--- src/rtl/cycle_meter.sv ---
// Measures the number of clock cycles between a start pulse and a stop pulse,
// holding each result until the consumer accepts it with a valid/ready handshake.
module cycle_meter #(
  parameter int BIT_WIDTH = 16
) (
  input  logic                 clock,
  input  logic                 reset,
  input  logic                 enable,
  input  logic                 clear,
  input  logic                 start,
  input  logic                 stop,
  output logic [BIT_WIDTH-1:0] elapsed_count,
  output logic                 elapsed_overflow,
  output logic                 elapsed_valid,
  input  logic                 elapsed_ready,
  output logic                 busy
);

  localparam logic [1:0] ST_IDLE     = 2'd0;
  localparam logic [1:0] ST_COUNTING = 2'd1;
  localparam logic [1:0] ST_HOLD     = 2'd2;

  localparam logic [BIT_WIDTH-1:0] COUNT_MAX = {BIT_WIDTH{1'b1}};
  localparam logic [BIT_WIDTH-1:0] COUNT_ONE = {{(BIT_WIDTH-1){1'b0}}, 1'b1};

  logic [1:0]           state_reg, state_next;
  logic [BIT_WIDTH-1:0] counter_reg, counter_next;
  logic                 overflow_reg, overflow_next;
  logic [BIT_WIDTH-1:0] elapsed_count_reg, elapsed_count_next;
  logic                 elapsed_overflow_reg, elapsed_overflow_next;
  logic                 elapsed_valid_reg, elapsed_valid_next;
  logic                 busy_reg, busy_next;

  always_comb begin
    state_next            = state_reg;
    counter_next          = counter_reg;
    overflow_next         = overflow_reg;
    elapsed_count_next    = elapsed_count_reg;
    elapsed_overflow_next = elapsed_overflow_reg;
    elapsed_valid_next    = elapsed_valid_reg;
    busy_next             = busy_reg;

    if (clear) begin
      // Abort keeps the last delivered result visible.
      state_next         = ST_IDLE;
      counter_next       = '0;
      overflow_next      = 1'b0;
      elapsed_valid_next = 1'b0;
      busy_next          = 1'b0;
    end else begin
      case (state_reg)
        ST_IDLE: begin
          if (enable && start) begin
            state_next    = ST_COUNTING;
            counter_next  = COUNT_ONE;
            overflow_next = 1'b0;
            busy_next     = 1'b1;
          end
        end

        ST_COUNTING: begin
          if (enable) begin
            if (stop) begin
              // Stop wins over a coincident start.
              state_next            = ST_HOLD;
              elapsed_count_next    = counter_reg;
              elapsed_overflow_next = overflow_reg;
              elapsed_valid_next    = 1'b1;
              busy_next             = 1'b0;
            end else if (start) begin
              counter_next  = COUNT_ONE;
              overflow_next = 1'b0;
            end else if (counter_reg == COUNT_MAX) begin
              overflow_next = 1'b1;
            end else begin
              counter_next = counter_reg + COUNT_ONE;
            end
          end
        end

        ST_HOLD: begin
          if (elapsed_valid_reg && elapsed_ready) begin
            elapsed_valid_next = 1'b0;
            // A start on the accepting edge opens the next measurement directly.
            if (enable && start) begin
              state_next    = ST_COUNTING;
              counter_next  = COUNT_ONE;
              overflow_next = 1'b0;
              busy_next     = 1'b1;
            end else begin
              state_next = ST_IDLE;
            end
          end
        end

        default: begin
          state_next         = ST_IDLE;
          counter_next       = '0;
          overflow_next      = 1'b0;
          elapsed_valid_next = 1'b0;
          busy_next          = 1'b0;
        end
      endcase
    end
  end

  always_ff @(posedge clock or posedge reset) begin
    if (reset) begin
      state_reg            <= ST_IDLE;
      counter_reg          <= '0;
      overflow_reg         <= 1'b0;
      elapsed_count_reg    <= '0;
      elapsed_overflow_reg <= 1'b0;
      elapsed_valid_reg    <= 1'b0;
      busy_reg             <= 1'b0;
    end else begin
      state_reg            <= state_next;
      counter_reg          <= counter_next;
      overflow_reg         <= overflow_next;
      elapsed_count_reg    <= elapsed_count_next;
      elapsed_overflow_reg <= elapsed_overflow_next;
      elapsed_valid_reg    <= elapsed_valid_next;
      busy_reg             <= busy_next;
    end
  end

  assign elapsed_count    = elapsed_count_reg;
  assign elapsed_overflow = elapsed_overflow_reg;
  assign elapsed_valid    = elapsed_valid_reg;
  assign busy             = busy_reg;

endmodule
--- config.mk ---
export PLATFORM = asap7
export DESIGN_NAME = cycle_meter
export DESIGN_NICKNAME = d
export VERILOG_FILES = /design/src/rtl/cycle_meter.sv
export SDC_FILE = /design/constraint.sdc
export NUM_CORES = 1
export LEC_CHECK = 0
export BUFFER_PORTS_ARGS = -buffer_cell BUFx2_ASAP7_75t_R
export CORE_MARGIN = 2
export CORE_UTILIZATION = 40
export CORNER = TC
export CTS_CLUSTER_DIAMETER = 20
export DETAILED_ROUTE_END_ITERATION = 16
export GPL_TIMING_DRIVEN = 0
export MAX_ROUTING_LAYER = M5
export PLACE_DENSITY = 0.67
export SYNTH_ARGS = -nofsm -noshare
export SYNTH_HDL_FRONTEND = slang
export SYNTH_SLANG_ARGS = --single-unit
--- constraint.sdc ---
# times in ps, capacitances in fF
create_clock -name clock -period 270 [get_ports clock]
set_input_delay 13.5 -clock clock [delete_from_list [all_inputs] [get_ports clock]]
set_output_delay 13.5 -clock clock [all_outputs]
set_load 5 [all_outputs]
**Yosys cells after proc, flatten, opt, wreduce, memory -nomap -nowiden**

Cells that the tools add are included.

- Register bits: 38
- Bits of input ports: 7
- Output and inout bits: 19
- Logic and storage cells: 63

- Add/sub/neg operators: 1
- Eq/ne operators: 11
- Multiplexer cells: 34
- Bitwise operators: 1
- Reductions and logical operators: 9

Operators by type and width:

| kind | number |
|---|---|
| $mux W16 | 7 |
| $pmux W16 S3 | 1 |
| $reduce_and A4 Y1 | 5 |
| $mux W1 | 17 |
| $add A16 B1 Y16 const B | 1 |
| $eq A16 B16 Y1 const B | 1 |
| $ne A3 B3 Y1 const B | 5 |
| $mux W2 | 5 |
| $pmux W1 S3 | 3 |
| $ne A4 B4 Y1 const B | 2 |
| $pmux W2 S3 | 1 |
| $reduce_and A3 Y1 | 1 |
| $eq A2 B1 Y1 const B | 1 |
| $eq A2 B2 Y1 const B | 1 |
| $logic_and A1 B1 Y1 | 2 |
| $logic_not A2 Y1 | 1 |
| $ne A2 B2 Y1 const B | 1 |
| $not A1 Y1 | 1 |

**Logic depth before layout (Yosys ltp)**

Gate-level depths: netlist of the first run.

- Depth in word-level cells: 7
- Depth in mapped cells: 7
- Mapped depth without buffers: 5

**Least setup slack after synthesis of the first run**

OpenSTA, ideal clock, no wires.

- Path type: reg-to-reg
- From: register state_reg[0]
- To: register counter_reg[15]
- Setup time: 28.2 ps
- Data arrival time: 245.6 ps
- Required time: 241.8 ps
- Path slack: -3.8 ps
- Stages on the path, launching flop included: 7
- Path buffers: 2
- Period minus slack after synthesis: 273.8 ps
- Cell sequence: DFFASRHQNx1 BUFx3 OA211x2 OA31x2 BUFx4f OR3x1 AOI22x1

- Word-level cells in the longest chain between the ends: 3
- Elaborated cells between the ends (all ways): 10
- Classes of those cells: 6 x eq/ne; 2 x mux; 2 x reduce/logical

RTL lines:

| element | line | RTL |
|---|---|---|
| from (decl) | 26 | `logic [1:0] state_reg, state_next;` |
| from (signal assigned) | 117 | `state_reg <= state_next;` |
| $eq A2 B1 Y1 (tied with other cells) | 51 | `case (state_reg)` |
| $ne A4 B4 Y1 (no line) (tied with other cells) | n/a |  |
| $reduce_and A4 Y1 (no line) / $mux W16 (equally long branches) | n/a |  |
| to (signal assigned) | 118 | `counter_reg <= counter_next;` |
| to (decl) | 27 | `logic [BIT_WIDTH-1:0] counter_reg, counter_next;` |

Several ways; a longest one is shown, not always the timed one.
A chain may end at the register's enable or synchronous reset.

**Worst setup path in the final report of the first run**

Ends and elaborated chain as after synthesis.

==> metrics.cfg, run 1 <==
[status]
outcome=complete, no violations

[job]
maxCapViolCount=0

[pwr]
totalPowerFinal_w=0.000426
p_leak_nw=30.3
p_int_w=0.000270
irDropWorstVdd_mv=2.54
switchingPower_w=0.000157
p_seq_share_pct=38.3
p_comb_share_pct=37.6
pwr_density_cell_nw_per_um2=10700
switching_share_pct=36.8
clkPwrFrac_pct=24.1

[min_path]
hp-class=in2reg
hold_depth=3
hold_start=clear
min_to=counter_reg[15]$_DFFE_PP0P_

[synth]
post_synth.cell_area_avg_um2=0.136
yosysSeqAreaShare_pct=46.1
synth_cells=230
synth-seq-cells=38
synth_top_area_share_pct=46.1
synth_area_um2=31.3
yosysUniqueCellTypes=32
yosys-top-cells-area=DFFASRHQNx1 46%, OA21x2 8.5%, NAND2x1 6.4%
yosysTopAreaCell=DFFASRHQNx1
synth_warnings=1

[worst_setup_path]
critPathMaxStageDelay_ps=66
path_class=reg2reg
path_cells=BUFx3, OA211x2, OA31x2, BUFx6f, OR3x1, AOI22x1
cp.arrival_ps=299
cp-start-kind=flip-flop
reg2reg_depth=6
rr_startpoint=state_reg[0]$_DFFE_PP0P_
crit_required_ps=303
crit_path_end_kind=flip-flop
setup.worst_path.start=state_reg[0]$_DFFE_PP0P_
rr_endpoint=counter_reg[15]$_DFFE_PP0P_
cp_top_family=compound AO/OA/AOI/OAI gates
reg2reg_setup_slack_ps=4
cp_max_fo=10
crit_buf_inv=2
crit_slowest_cell=DFFASRHQNx1

[sta]
period_needed_ps=266
fmax_mhz=3760
setup_viol=0
period_share_pct=98.6
max-slew-margin-rel_pct=62.4
whs_ps=5.13
layout_setup_ws_ps=3.91
rsz0062_at_grt=true
worstMarginPinSlew_ps=120
slew_violations=0
skew_ps=4.92
hold_viol_final=0

[final_layout]
final_common_cell=BUFx2
final_nets=329
area_growth_pct=27.3
num_antenna_cells=0
fill_cells=411
stdcell_count=386
mostFrequentLayoutCells=40 x BUFx2, 38 x DFFASRHQNx1, 38 x TIEHIx1, 36 x INVx1, 26 x OA21x2
fin_util_pct=52.7
final_layout_size_suffix_gt1_share_pct=36.3

[clocking]
cts_tree=done
h-tree-depth=2
clock_sinks=38
clkLatencyLatePin_ps=53
clockBufferDepth=2
cts_root_buf=BUFx2
clk_pin_slew_ps=33
numCtsBuffers=5

[global_routing]
grt_use_total_pct=6.11
grt_first_pass_wirelength_um=1040
grt_max_degree=16
grt_pass1_vias=2184
globalRoute.totalOverflow=0

[placed_design]
dp.final_hpwl_um=444
gp_congestion=0.583
numPortBuffers=25
place_inst=358
preCtsSetupSlack_ps=-20.1

[drt]
routedWlPerCell_um=1.58
drc=0
dr_wl_m3_um=290
wl_m4_um=73
drtIter0Drc=61
dr.pass1.iters=3
vias=2366
wl_m2_um=236
ant_nets=0
via_per_inst=6.13
routed_wl_um=611

[floorplan]
dieArea_um2=165
io-pin-count=26
die_h_um=12.8
dieWidth_um=12.8
start_util_pct=41.4
core_um2=75.6
num_rows=32

-- routing by layer --
layer  track usage [%]  part of all wire, %  vias up
M7                   -                    0        -
M6                   -                    0        0
M5                1.01                  1.8        0
M4                2.31                   12       18
M3                8.96                   47      130
M2                10.6                   39     1300
M1                   -                    -      918
-- stage by stage --
step | cell area (um2) | TNS (ps)
after floorplan | 32.9 | -1.62
after detailed placement | 36.9 | -219
after CTS | 39.9 | -3.82
after global routing | 39.8 | -4.23
after global placement | 36.6 | -193
final | 39.8 | 0
-- cell families (layout without fill, tap and decap cells) --
kind of cell           count (synthesis)  in the layout  share of synthesized area (%)
AO/OA/AOI/OAI                         70             70                           23.9
buffers and inverters                 49            104                           8.67
flip-flops                            38             38                           46.1
other                                  1             38                          0.140
AND/OR/NAND/NOR                       72             72                           21.3
-- cell usage after synthesis --
library cell / number
AND4x1: 2
OR4x2: 1
AO32x1: 1
BUFx3: 2
OR3x1: 12
AND3x1: 6
BUFx4f: 1
AOI21x1: 5
OA21x2: 26
OA211x2: 5
INVx1: 37
BUFx2: 7
OA31x2: 1
OAI22x1: 2
OA33x2: 1
NAND2x1: 23
OAI21x1: 6
AO21x1: 20
NOR2x1: 7
OR5x1: 1
OR3x2: 1
NOR3x1: 1
DFFASRHQNx1: 38
TIEHIx1: 1
OR2x2: 1
BUFx6f: 2
OR4x1: 6
AOI22x1: 1
AND2x2: 8
AND5x1: 3
AOI211x1: 1
AO21x2: 1
-- power by group through the flow --
stage	registers (W)	logic [W]	clock network [W]
after floorplan	0.000167	0.000119	0
after global placement	0.000168	0.000158	0
after detailed placement	0.000168	0.000159	0
after CTS	0.000163	0.000165	0.000104
after global routing	0.000165	0.000169	0.000110
final	0.000163	0.000160	0.000103
-- tightest hold or removal path, delay by kind of cell --
kind,cells,cell delay [ps]
AO/OA/AOI/OAI,2,41
buffers and inverters,1,21
-- what timing repair did --
action | in CTS | in global routing
pin swaps | 8 | 4
setup buffers | 17 | 0
endpoints found under the setup margin | 34 | 19
endpoints found under the hold margin | 12 | 0
cloned | 1 | 0
gates resized for setup | 4 | 5
hold buffers | 5 | 0
-- worst max-delay path by stage --
stage | to | slack (ps) | depth (start not counted)
floorplan | counter_reg[14]$_DFFE_PP0P_ | -2 | 6
global placement | counter_reg[0]$_DFFE_PP0P_ | -21 | 5
detailed placement | counter_reg[0]$_DFFE_PP0P_ | -20 | 5
CTS | counter_reg[14]$_DFFE_PP0P_ | -3 | 6
global route | counter_reg[15]$_DFFE_PP0P_ | -3 | 6
finish | counter_reg[15]$_DFFE_PP0P_ | 4 | 6
-- cell type report --
class,instances,area [um2],share of cell area [%]
inverter,37,1.63,4.10
sequential,38,14.4,36.2
timing repair buffer,50,4.10,10.3
tie,38,1.66,4.18
tap,64,1.87,4.69
multi-input combinational,142,14.4,36.3
buffer,10,0.933,2.34
clock buffer,7,0.773,1.94
No activity file was read; power rests on OpenSTA's default activity.
==> inputs of run 2 (changes only) <==
- CAP_MARGIN: unset -> 10
- PLACE_DENSITY: 0.67 -> 0.65
- RECOVER_POWER: unset -> 100
- clock period: 270 -> 248 ps (I/O delays scaled with it)
==> run 2 against run 1 <==
The flow now finishes with violations (negative setup slack); sequential power increased by 9%; sequential share of layout area decreased by 1.2 points; count of clock-buffer cells in the layout decreased by 1.
==> metrics.cfg, run 2 (same netlist as run 1, synthesis figures left out) <==
[status]
outcome=complete, but fails checks
violations=negative setup slack

[drt]
vias=2410  ; +1.9%
ant_nets=0  ; unchanged
dr.pass1.iters=3  ; unchanged
drc=0  ; unchanged
routedWlPerCell_um=1.57  ; -0.72%
routed_wl_um=627  ; +2.6%
drtIter0Drc=42  ; -31%
via_per_inst=6.04  ; -1.5%

[pwr]
pwr_density_cell_nw_per_um2=11200  ; +4.5%
irDropWorstVdd_mv=3.15  ; +24%
p_leak_nw=33.3  ; +9.8%

[global_routing]
grt_max_degree=15  ; -1
globalRoute.totalOverflow=0  ; unchanged
grt_pass1_vias=2246  ; +2.8%
grt_use_total_pct=6.22  ; +0.11 points
grt_first_pass_wirelength_um=1050  ; +1.6%

[sta]
slew_violations=0  ; unchanged
hold_viol_final=0  ; unchanged
skew_ps=4.98  ; +0.0542 ps
period_needed_ps=279  ; +13.1 ps
whs_ps=1.98  ; -3.15 ps
tns_ps=-404  ; -404 ps
rsz0062_at_grt=true
setup_viol=17  ; +17
period_share_pct=113  ; +14 points
worstMarginPinSlew_ps=111  ; -9.48 ps
max-slew-margin-rel_pct=65.3  ; +3.0 points
layout_setup_ws_ps=-31.2  ; -35.1 ps
fmax_mhz=3580  ; -4.7%

[placed_design]
gp_congestion=0.582  ; -0.33%
dp.final_hpwl_um=450  ; +1.4%
numPortBuffers=25  ; unchanged

[clocking]
cts_root_buf=BUFx2
clock_sinks=38  ; unchanged
cts_tree=done
h-tree-depth=2  ; unchanged
clk_pin_slew_ps=37  ; +5 ps
numCtsBuffers=5  ; unchanged
clkLatencyLatePin_ps=54  ; about the same
clockBufferDepth=2  ; unchanged

[worst_setup_path]
path_class=reg2reg
rr_startpoint=counter_reg[1]$_DFFE_PP0P_
crit_path_end_kind=flip-flop
cp_max_fo=6  ; -4
setup.worst_path.start=counter_reg[1]$_DFFE_PP0P_
crit_required_ps=283  ; -20 ps
cp-start-kind=flip-flop
cp.arrival_ps=315  ; +15 ps

[min_path]
hold_start=start
hp-class=in2reg

[floorplan]
dieArea_um2=165  ; unchanged
dieWidth_um=12.8  ; unchanged
start_util_pct=41.4  ; unchanged
io-pin-count=26  ; unchanged
die_h_um=12.8  ; unchanged
num_rows=32  ; unchanged
core_um2=75.6  ; unchanged

[final_layout]
num_antenna_cells=0  ; unchanged
area_growth_pct=31.8
mostFrequentLayoutCells=40 x BUFx2, 38 x DFFASRHQNx1, 38 x TIEHIx1, 36 x INVx1
final_common_cell=BUFx2
final_layout_size_suffix_gt1_share_pct=38.8  ; +2.5 points
final_nets=341  ; +3.6%

[job]
maxCapViolCount=0  ; unchanged

-- run 2: cell type report --
| cell class | instances | area [um2] |
|---|---|---|
| Timing Repair Buffer | 60 | 4.88 |
| Buffer | 12 | 1.63 |
| Multi-Input combinational cell | 142 | 14.4 |
| Tap cell | 64 | 1.87 |
| Clock inverter | 2 | 0.146 |
| Fill cell | 417 | 34.4 |
| Clock buffer | 6 | 0.539 |
| Tie cell | 38 | 1.66 |
| Inverter | 37 | 1.65 |
| Sequential cell | 38 | 14.4 |
-- run 2: worst paths after layout --
path                       slack, ps                           to  depth (start not counted)
min in group asynchronous         10     overflow_reg$_DFFE_PP0P_                          4
max in group asynchronous        146     state_reg[1]$_DFFE_PP0P_                          5
max reg2reg                      -31  counter_reg[14]$_DFFE_PP0P_                          5
max                              -31  counter_reg[14]$_DFFE_PP0P_                          5
min reg2reg                       65   counter_reg[8]$_DFFE_PP0P_                          1
min                                2  counter_reg[15]$_DFFE_PP0P_                          3
-- run 2: through the flow --
step	worst slack, ps	utilization [%]	cell area, um2	total power, W	instances
2_1_floorplan	-23.6	-	33.1	0.000312	267
3_3_place_gp	-47.8	48.6	36.8	0.000355	356
3_5_place_dp	-47.3	49.0	37.0	0.000357	358
4_1_cts	-39.0	53.7	40.6	0.000465	391
5_1_grt	-37.4	54.5	41.2	0.000478	399
6_report	-31.2	54.5	41.2	0.000461	399
-- run 2: metal layers --
metal	part of all wire (%)	GRT usage, %	routed length (um)	vias up
M7	0	-	0	-
M6	0	-	0	0
M5	2.2	1.01	14	0
M4	9.9	2.00	62	15
M3	49	9.75	309	111
M2	38	10.4	241	1341
M1	-	-	-	943
-- run 2: critical path: stages, from the launching register on --
cell	delay [ps]
DFFASRHQNx1	86
OR4x1	48
BUFx6f	23
OR3x2	42
OR4x1	44
OAI22x1	17
-- run 2: power breakdown --
group	total, W	switching (W)	internal (W)
sequential	0.000178	0.00000885	0.000169
clock	0.000101	0.0000634	0.0000374
combinational	0.000183	0.000106	0.0000767
total	0.000461	0.000179	0.000283
-- run 2: what timing repair did --
item,in CTS,in global routing
hold buffers,5,0
endpoints found under the hold margin,12,0
pin swaps,17,10
setup buffers,20,8
setup endpoints to repair,34,34
resized for setup,20,5
